<file path="src/rtl/uart_rx_fifo.sv">
// Receive buffer behind the UART receiver: FWFT FIFO with a valid/ready output,
// sticky overrun, almost-full flag and an idle-timeout pulse for short messages.
module uart_rx_fifo #(
    parameter int DATA_W       = 8,
    parameter int DEPTH        = 16,
    parameter int AW           = $clog2(DEPTH),
    parameter int ALMOST_FULL  = 12,
    parameter int IDLE_TIMEOUT = 40
) (
    input  logic              clk,
    input  logic              rst,
    input  logic [DATA_W-1:0] rx_data,
    input  logic              rx_ready,
    output logic [DATA_W-1:0] m_data,
    output logic              m_valid,
    input  logic              m_ready,
    output logic [AW:0]       level,
    output logic              almost_full,
    output logic              overrun,
    input  logic              overrun_clr,
    output logic              timeout
);
    localparam int CW = $clog2(IDLE_TIMEOUT + 1);
    localparam logic [AW:0] FULL_LVL = (AW + 1)'(DEPTH);
    localparam logic [AW:0] AF_LVL   = (AW + 1)'(ALMOST_FULL);
    localparam logic [CW-1:0] IDLE_LAST = CW'(IDLE_TIMEOUT - 1);

    logic [DATA_W-1:0] mem [DEPTH];
    logic [AW-1:0]     wr_ptr;
    logic [AW-1:0]     rd_ptr;
    logic [AW:0]       level_q;
    logic [AW:0]       level_nxt;
    logic [CW-1:0]     idle_cnt;
    logic              armed;
    logic              push;
    logic              pop;
    logic              drop;

    assign m_valid     = (level_q != '0);
    assign m_data      = mem[rd_ptr];
    assign level       = level_q;
    assign almost_full = (level_q >= AF_LVL);

    // A pop frees a slot in the same cycle, so a full FIFO can still accept.
    assign pop  = m_valid && m_ready;
    assign push = rx_ready && ((level_q != FULL_LVL) || pop);
    assign drop = rx_ready && !push;

    always_comb begin
        level_nxt = level_q;
        if (push && !pop) begin
            level_nxt = level_q + 1'b1;
        end else if (pop && !push) begin
            level_nxt = level_q - 1'b1;
        end
    end

    always_ff @(posedge clk) begin
        if (rst) begin
            for (int i = 0; i < DEPTH; i++) begin
                mem[i] <= '0;
            end
            wr_ptr   <= '0;
            rd_ptr   <= '0;
            level_q  <= '0;
            overrun  <= 1'b0;
            idle_cnt <= '0;
            armed    <= 1'b0;
            timeout  <= 1'b0;
        end else begin
            if (push) begin
                mem[wr_ptr] <= rx_data;
                wr_ptr      <= wr_ptr + 1'b1;
            end
            if (pop) begin
                rd_ptr <= rd_ptr + 1'b1;
            end
            level_q <= level_nxt;

            if (drop) begin
                overrun <= 1'b1;
            end else if (overrun_clr) begin
                overrun <= 1'b0;
            end

            // Draining to empty cancels a pending pulse; expiry disarms.
            timeout <= 1'b0;
            if (push) begin
                idle_cnt <= '0;
                armed    <= 1'b1;
            end else if (level_nxt == '0) begin
                idle_cnt <= '0;
                armed    <= 1'b0;
            end else if (armed && idle_cnt == IDLE_LAST) begin
                timeout  <= 1'b1;
                armed    <= 1'b0;
                idle_cnt <= '0;
            end else if (armed) begin
                idle_cnt <= idle_cnt + 1'b1;
            end
        end
    end
endmodule

</file>
<file path="config.mk">
export PLATFORM = asap7
export DESIGN_NAME = uart_rx_fifo
export DESIGN_NICKNAME = d
export VERILOG_FILES = /design/src/rtl/uart_rx_fifo.sv
export SDC_FILE = /design/constraint.sdc
export NUM_CORES = 1
export LEC_CHECK = 0
export ABC_AREA = 1
export BUFFER_PORTS_ARGS = -buffer_cell BUFx2_ASAP7_75t_R
export CORE_MARGIN = 1.5
export CORE_UTILIZATION = 55
export CORNER = BC
export DETAILED_ROUTE_END_ITERATION = 7
export PLACE_DENSITY = 0.82
export SLEW_MARGIN = 25
export SYNTH_ARGS = -nofsm -noshare
export SYNTH_HDL_FRONTEND = slang
export SYNTH_SLANG_ARGS = --single-unit
</file>
<file path="constraint.sdc">
# times in ps, capacitances in fF
create_clock -name clk -period 630 [get_ports clk]
set_clock_uncertainty 5 [all_clocks]
set_input_delay 0 -clock clk [delete_from_list [all_inputs] [get_ports clk]]
set_output_delay 0 -clock clk [all_outputs]
set_load 5 [all_outputs]
</file>
; ---- Yosys cells after proc, flatten, opt, wreduce, memory -nomap -nowiden
; Memory sizes are Yosys's and may differ from the RTL's. A register that Yosys moved wholly into a read port is not among the register bits.
; Index checks and enable logic that the tools add are counted.
[op_classes]
muxes = 18
add_sub_neg = 5
n_reduce_logical = 16
n_lt_le_gt_ge = 1
n_eq_ne = 2
[ops]
columns = operator, n
row1 = $mux W1, 12
row2 = $mux W4, 3
row3 = $mux W5, 2
row4 = $add A4 B1 Y4 const B, 2
row5 = $mux W8, 1
row6 = $reduce_or A8 Y1, 1
row7 = $add A6 B1 Y6 const B, 1
row8 = $eq A6 B6 Y1 const B, 1
row9 = $logic_and A1 B1 Y1, 6
row10 = $add A5 B1 Y5 const B, 1
row11 = $ge A5 B4 Y1 const B, 1
row12 = $logic_not A5 Y1, 1
row13 = $ne A5 B5 Y1 const B, 1
row14 = $reduce_bool A5 Y1, 1
row15 = $sub A5 B1 Y5 const B, 1
row16 = $reduce_or A4 Y1, 1
row17 = $reduce_bool A3 Y1, 1
row18 = $reduce_or A3 Y1, 1
row19 = $logic_not A1 Y1, 2
row20 = $reduce_bool A2 Y1, 1
row21 = $logic_or A1 B1 Y1, 1
[totals]
n_memories = 1
in_bits = 13
mem_bits_rw = 128
ff_bits = 22
word_cells = 50
[memory_table]
columns = name, words, width, read_ports, rd_clocked_by_memory_dff, write_ports, line_no
row1 = mem, 16, 8, 1, 1, 16, 28  ; logic [DATA_W-1:0] mem [DEPTH];

; ---- Logic depth before layout (Yosys ltp)
; Gate-level depths: netlist of run 1.
[depth]
ltp_word = 11
ltp_mapped = 12

; ---- Worst setup path before layout of run 1
; OpenSTA, ideal clock, no wires.
[synth_timing]
path_kind = register -> register
start = register level_q[0], in the netlist level[0]
end = memory mem[14][0]
setup_time_ps = 12.1
arrival_ps = 235.3
slack_ps = 377.6
stages_incl_launch_ff = 9
cell_sequence = DFFHQNx1 -> NAND2x1 -> NOR2x2 -> AOI21x1 -> AND3x1 -> AND2x4 -> NAND2x2 -> NAND2x2 -> OAI22x1
[synth_rtl]
columns = item, line_no
row1 = start: declaration, 31  ; logic [AW:0] level_q;
row2 = start signal: assignment, 78  ; level_q <= level_nxt;
row3 = end: declaration, 28

==> metrics.txt, run 1 <==
status complete, no violations; grt total ovfl 0; asr flop ratio synth 0%; M2 wire length 768 um; Post CTS Setup Buffer Count 0; Commonest cells post-synth AO21x1, DFFHQNx1, OAI22x1; Cell variety after synth 27; worst min path class input port to flop; Power Dens Cells 9740 nW/um2; std cell rows 49; M3 WL 1090 um; vias in the first global route 6396; Top Layer Used M7; final worst path period need 435 ps; die width 16.5 um; Max FO, Critical Path 65; Ys Warns 1; Worst setup EP type output pin; I/O Buffers 29; Ant. Diodes 0; Synth Register Bits 154; Slew HR 37.0%; M4 wire length 210 um; final setup violation count 0; Vias 6826; Setup CP Type flop to output pin; max-cap violation count 0; Max Freq 2300 MHz; Synth area leader DFFHQNx1; Sink Count 154; Synth Net Count 697; setup_tns 0 ps; RSZ-0062 raised after global routing false; Post-Syn Area 101 um2; gpl congestion 0.611; Detail Route Antenna Nets 0; Clk pin slew, worst setup/hold paths 13 ps; first-pass GRT wire length 3330 um; clk root buf BUFx4; CTS tree built; Fillers 852; critical path arrival 430 ps; Worst-Margin Slew 202 ps; P&R area growth vs syn 10.9%; hpwl dp 1440 um; top_reg_cell synth DFFHQNx1; share of cells above drive strength 1 21.4%; max-slew violations 0; DIE HEIGHT 16.5 um; CTS Buf Count 17; largest cells by area after synthesis DFFHQNx1, OAI22x1, AO21x1, NAND2x2, BUFx2; critical path startpoint category flop; largest net degree at the start of global routing 66; deepest clock path buffer count 2; Skew-Pair Late Insertion Delay 63 ps; required time of the critical path 625 ps; Pleak 66.6 nW; Hold Fails Final Rpt 0; Final Core Density 62.7%; routed length per instance 2.58 um; syn avg cell area 0.148 um2; DRC errors left 0; Max VDD drop 2.73 mV; H-Tree Depth 4; 1st-iter DRT viols 194; sequential fraction of the synthesis area 44.5%; Synth Instances 684; Total Routing Usage GR 9.37%; Die Area 274 um2; starting density of the core 56.5%; vias per cell 8.24; drt first pass iters 4; Post-Route WL 2140 um; Hold Slack 1.70 ps; Top Ports 30; top cell type's share of synthesized area 44.5%; core area 179 um2; nets@finish 730; Final period util 69.0%
cell families after synthesis:
group,share of synthesized area (%)
AOI/OAI and AO/OA,35.6
DFF,44.5
and+or+nand+nor,13.6
buffers and inverters,4.87
xor gates and xnor gates,1.43
stage by stage:
stage / setup slack [ps] / area (um2) / std cells / total power [W]
floorplan: 378 / 101 / 684 / 0.000590
global placement: 287 / 103 / 772 / 0.000616
detailed placement: 282 / 103 / 772 / 0.000618
CTS: 213 / 112 / 827 / 0.00109
global route: 186 / 112 / 828 / 0.00111
finish: 195 / 112 / 828 / 0.00109
final cells by class:
class	instances	area, um2	share of cell area, %
sequential	154	44.9	40.1
multi-input combinational	450	51.1	45.7
timing repair buffer	55	4.04	3.61
inverter	39	1.76	1.58
clock buffer	26	6.74	6.01
tap	98	2.86	2.55
clock inverter	6	0.539	0.482
sequential cells by signal, summed over array words and instances, names as in the netlist, named ones only:
name / flops
armed: 1
idle_cnt: 6
level: 5
mem: 128
overrun: 1
rd_ptr: 4
timeout: 1
wr_ptr: 4
worst max-delay path, cell delays in order, from the launching register on:
cell	delay (ps)
DFFHQNx1	36
BUFx3	33
INVx1	86
BUFx3	48
AO21x1	30
AO21x1	16
AND2x2	16
AO21x1	16
OAI22x1	11
BUFx2	23
final timing paths:
| check | startpoint | to | slack (ps) | cells after the start |
|---|---|---|---|---|
| max | flop | m_data[4] | 195 | 9 |
| min | rx_data[7] | mem[2][7] | 2 | 3 |
| max reg2reg | level[2] | mem[9][5] | 316 | 8 |
| min reg2reg | mem[14][6] | mem[14][6] | 30 | 1 |
report_power, final:
group | leakage, nW | switching, W | internal [W]
logic | 34.2 | 0.000131 | 0.0000929
registers | 25.4 | 0.0000104 | 0.000382
clock network | 7.08 | 0.000159 | 0.000316
per-layer routing:
| layer | up-vias | global-route usage (%) |
|---|---|---|
| M1 | 2537 | - |
| M7 | - | 0 |
| M4 | 62 | 2.65 |
| M6 | 2 | 0 |
| M5 | 2 | 2.79 |
| M2 | 3759 | 20.8 |
| M3 | 464 | 19.2 |
placed cells by master (no fill, tap or decap), types with 2 or more instances in the layout:
master | synthesis | final
NAND3x1 | 4 | 4
AOI21x1 | 8 | 8
INVx1 | 35 | 35
BUFx10 | 0 | 16
XNOR2x2 | 2 | 2
NAND2x1 | 15 | 15
BUFx2 | 38 | 54
OAI22x1 | 136 | 136
AO21x1 | 154 | 154
BUFx3 | 1 | 2
AND3x1 | 21 | 21
AND2x4 | 2 | 2
INVx2 | 4 | 4
OA21x2 | 5 | 5
INVx5 | 0 | 2
NAND2x2 | 26 | 26
NOR3x1 | 7 | 7
OAI21x1 | 9 | 9
INVx3 | 0 | 3
BUFx24 | 0 | 7
DFFHQNx1 | 154 | 154
AND2x2 | 21 | 21
XOR2x2 | 7 | 7
NOR2x1 | 27 | 27
what timing repair did:
action | 4_1_cts | 5_1_grt
hold endpoints to repair | 45 | 1
gates resized for setup | 0 | 0
hold buffers | 23 | 1
Power figures use the tool's default switching activity.
==> inputs of run 2 (changes only) <==
- clock period: 630 -> 445 ps (I/O delays scaled with it)
==> run 2 against run 1 <==
Effect of this change:
- flip-flop and latch count unchanged
- critical path depth decreased by 1
- register-to-register slack got worse by 180 ps
- utilization decreased by 0.59 points
- clock power increased by 17%
- power increased by 30%
- critical path type unchanged
- largest cell class unchanged
==> metrics.txt, run 2 (synthesis results as in run 1) <==
status complete, no violations; setup_tns 0 ps (unchanged); Clk pwr share 39.1% (-4.4 points); I/O Buffers 29 (unchanged); std cell rows 49 (unchanged); max reg flops 128 (unchanged); Max VDD drop 4.39 mV (+61%); RSZ-0062 raised after global routing false; critical path's most frequent cell AO21x1; switch share 29.4% (+1.9 points); Setup CP Type flop to output pin; P_int 0.00100 W (+27%); Max Freq 2840 MHz; required time of the critical path 440 ps (-185 ps); nets@finish 731 (+0.14%); final setup violation count 0 (unchanged); deepest clock path buffer count 2 (unchanged); gpl congestion 0.570 (-6.6%); Skew-Pair Late Insertion Delay 63 ps (about the same); Worst setup EP type output pin; core area 179 um2 (unchanged); DIE HEIGHT 16.5 um (unchanged); most frequent cells in the layout AO21x1, DFFHQNx1, OAI22x1; final worst path period need 352 ps; H-Tree Depth 4 (unchanged); Biggest register mem; Top Ports 30 (unchanged); Logic pwr share 22.0% (+1.5 points); worst min path class input port to flop; Sink Count 154 (unchanged); first-pass GRT wire length 3240 um (-2.7%); fin worst setup slack 93.0 ps (-102 ps); grt total ovfl 0 (unchanged); clk root buf BUFx4; post-place instance area 103 um2 (+0.14%); vias in the first global route 6232 (-2.6%); share of cells above drive strength 1 21.4% (unchanged); Power Dens Cells 12800 nW/um2 (+32%); routed length per instance 2.50 um (-3.0%); Hold Fails Final Rpt 0 (unchanged); max-cap violation count 0 (unchanged); largest net degree at the start of global routing 65 (-1.5%); PostCTS Resize Cnt 0 (unchanged); starting density of the core 56.5% (unchanged); CTS tree built; max-slew violations 0 (unchanged); 1st-iter DRT viols 190 (-2.1%); switching pwr 0.000417 W (+39%); drt first pass iters 4 (unchanged); critical path arrival 347 ps (-83 ps); Total Routing Usage GR 9.05% (-0.32 points); Hold Crit Depth 3 (unchanged); part of the power in registers 38.9% (+2.9 points); Vias 6678 (-2.2%); die width 16.5 um (unchanged); Max FO, Critical Path 33 (-49%); Die Area 274 um2 (unchanged); Final period util 79.1%; CP max stage cell INVx1; Slew HR 46.6% (+9.6 points); hpwl dp 1380 um (-3.9%); design area 111 um2 (-0.94%); critical path startpoint category flop; Detail Route Antenna Nets 0 (unchanged); FF-to-FF setup slack 140 ps (-176 ps); CTS Buf Count 17 (unchanged); P&R area growth vs syn 9.88%; Ant. Diodes 0 (unchanged); total power 0.00142 W (+30%); CP Cell Sequence BUFx3 > INVx1 > AO21x1 > AO21x1 > AND2x2 > AO21x1 > OAI22x1 > BUFx2; vias per cell 8.07 (-2.2%); Worst-Margin Slew 171 ps (-30.8 ps); Post-Route WL 2070 um (-3.0%); DRC errors left 0 (unchanged); CP max stage delay 81 ps (-5 ps); pre-CTS WS 142 ps (-139 ps); Pleak 65.4 nW (-1.8%); Clk pin slew, worst setup/hold paths 14 ps (about the same); reg2reg path depth 8 (unchanged)
==> run 2: routing by layer <==
layer / GRT usage, % / wire length [um] / vias to the layer above
M1: - / - / 2538
M2: 20.2 / 756 / 3718
M3: 19.2 / 1090 / 379
M4: 2.58 / 192 / 43
M5: 1.69 / 32 / 0
M6: 0 / 0 / 0
M7: 0 / 0 / -
==> run 2: worst max-delay path, delay by kind of cell (launching register included) <==
family	cells	cell delay (ps)
flip-flops	1	36
AO/OA/AOI/OAI	4	80
AND/OR/NAND/NOR	1	15
buffers and inverters	3	133
==> run 2: layout make-up <==
class                      count  area, um2
clock buffer                  22       5.03
clock inverter                 9       1.05
fill                         830       67.7
inverter                      39       1.76
multi-input combinational    450       51.1
sequential                   154       44.9
tap                           98       2.86
timing repair buffer          56       4.18
==> run 2: worst paths after layout <==
path,startpoint,to
max,flop,m_data[2]
max reg2reg,level[2],mem[1][6]
min reg2reg,mem[6][6],mem[6][6]
min,rx_data[5],mem[3][5]
==> run 2: per-stage QoR <==
stage | hold WS, ps | util [%] | std cells
6_report | 2.09 | 62.1 | 828
4_1_cts | 2.10 | 62.1 | 828
2_1_floorplan | 4.74 | - | 684
3_3_place_gp | 17.5 | 57.7 | 773
3_5_place_dp | 17.3 | 57.7 | 773
5_1_grt | 0.908 | 62.1 | 828
==> run 2: power groups by stage <==
stage	sequential, W	combinational, W	clock (W)
final	0.000552	0.000313	0.000556
after CTS	0.000553	0.000312	0.000556
after global placement	0.000569	0.000303	0
after floorplan	0.000567	0.000269	0
after detailed placement	0.000569	0.000305	0
after global routing	0.000553	0.000324	0.000572
==> run 2: what timing repair did <==
action	in CTS	in global routing
hold buffers	24	0
hold endpoints to repair	21	0
setup buffers	0	0
==> inputs of run 3 (changes only) <==
- clock period: 445 -> 350 ps (I/O delays scaled with it)
==> run 3 against run 2 <==
Effect of this change:
- non-clock buffer count is 1 higher
- wire length is 0.63% lower
- critical path depth is 1 lower
- utilization is 0.11 points higher
- sequential share of layout area is 0.074 points lower
- global-route usage hardly changed
- critical path type unchanged
==> metrics.txt, run 3 (synthesis results as in run 1) <==
status complete, no violations; Clk pin slew, worst setup/hold paths 14 ps (about the same); clk root buf BUFx4; Hold Slack 1.65 ps (-0.436 ps); Max FO, Critical Path 32 (-3.0%); starting density of the core 56.5% (unchanged); largest net degree at the start of global routing 65 (unchanged); die width 16.5 um (unchanged); Fillers 808 (-2.7%); P&R area growth vs syn 10.1%; share of cells above drive strength 1 21.6% (+0.21 points); Power Dens Cells 16200 nW/um2 (+27%); Post-Route WL 2060 um (-0.63%); required time of the critical path 345 ps (-95 ps); critical path startpoint category flop; vias in the first global route 6160 (-1.2%); drt first pass iters 4 (unchanged); deepest clock path buffer count 2 (unchanged); final worst path period need 303 ps; max-cap violation count 0 (unchanged); worst min path class input port to flop; routed length per instance 2.48 um (-0.87%); Worst-Margin Slew 181 ps (+10.2 ps); Top Ports 30 (unchanged); grt total ovfl 0 (unchanged); Die Area 274 um2 (unchanged); pre-CTS WS 72.9 ps (-69.5 ps); Hold Buf Count CTS 23 (-4.2%); register area 44.9 um2 (unchanged); gpl congestion 0.568 (-0.40%); Hold Fails Final Rpt 0 (unchanged); Slew HR 43.4% (-3.2 points); nets@finish 732 (+0.14%); Setup CP Type flop to output pin; vias per cell 8.14 (+0.92%); max reg flops 128 (unchanged); I/O Buffers 29 (unchanged); CTS tree built; Max Freq 3300 MHz; Skew-Pair Late Insertion Delay 63 ps (about the same); Biggest register mem; std cell rows 49 (unchanged); DRC errors left 0 (unchanged); setup_tns 0 ps (unchanged); first-pass GRT wire length 3230 um (-0.37%); Final period util 86.6%; hpwl dp 1350 um (-2.0%); core area 179 um2 (unchanged); Ant. Diodes 0 (unchanged); 1st-iter DRT viols 133 (-30%); Pleak 65.3 nW (-0.20%); max-slew violations 0 (unchanged); Multi-input gate area 51.1 um2 (unchanged); Sink Count 154 (unchanged); Max VDD drop 4.45 mV (+1.3%); Total Routing Usage GR 9.02% (-0.035 points); H-Tree Depth 4 (unchanged); PostCTS Resize Cnt 0 (unchanged); final setup violation count 0 (unchanged); Detail Route Antenna Nets 0 (unchanged); Worst setup EP type output pin; Post CTS Setup Buffer Count 0 (unchanged); fin worst setup slack 47.1 ps (-45.9 ps); CTS Buf Count 17 (unchanged); DIE HEIGHT 16.5 um (unchanged); Vias 6756 (+1.2%); critical path arrival 298 ps (-49 ps); RSZ-0062 raised after global routing false; most frequent cells in the layout AO21x1, DFFHQNx1, OAI22x1
## run 3: worst paths after layout
| path | start | endpoint | slack, ps | cells after the start |
|---|---|---|---|---|
| max reg2reg | level[2] | mem[5][7] | 70 | 8 |
| min | rx_data[2] | mem[3][2] | 2 | 3 |
| max | flop | m_data[5] | 47 | 7 |
| min reg2reg | mem[4][3] | mem[4][3] | 29 | 1 |
## run 3: critical path, cell delays in order, from the launching register on
cell and delay (ps):
DFFHQNx1 39, INVx1 67, AO21x1 33, AO21x1 16
AND2x2 15, AO21x1 17, OAI22x1 13, BUFx2 24
## run 3: cell type report
| type | instances | share of cell area [%] |
|---|---|---|
| Timing Repair Buffer | 57 | 3.86 |
| Sequential cell | 154 | 40.4 |
| Clock inverter | 8 | 1.09 |
| Inverter | 39 | 1.59 |
| Clock buffer | 24 | 4.47 |
| Multi-Input combinational cell | 450 | 46.0 |
| Tap cell | 98 | 2.57 |
## run 3: report_power, final
part | leakage [nW] | internal [W] | total, W | switching [W]
registers | 25.4 | 0.000688 | 0.000702 | 0.0000144
clock network | 5.38 | 0.000415 | 0.000697 | 0.000282
logic | 34.5 | 0.000164 | 0.000404 | 0.000240
## run 3: per-layer routing
metal / global-route usage (%) / wire length, um / share of wire [%] / vias up
M3: 18.8 / 1060 / 52 / 424
M4: 2.34 / 201 / 9.8 / 50
M7: 0 / 0 / 0 / -
M1: - / - / - / 2541
M2: 20.7 / 761 / 37 / 3741
M6: 0 / 0 / 0 / 0
M5: 1.74 / 33 / 1.6 / 0
## run 3: through the flow
| stage | area, um2 | utilization [%] | total power [W] | cells |
|---|---|---|---|---|
| global placement | 103 | 57.8 | 0.00111 | 775 |
| finish | 111 | 62.2 | 0.00180 | 830 |
| global route | 111 | 62.2 | 0.00184 | 830 |
| detailed placement | 103 | 57.8 | 0.00111 | 775 |
| floorplan | 101 | - | 0.00106 | 684 |
| CTS | 111 | 62.2 | 0.00180 | 830 |
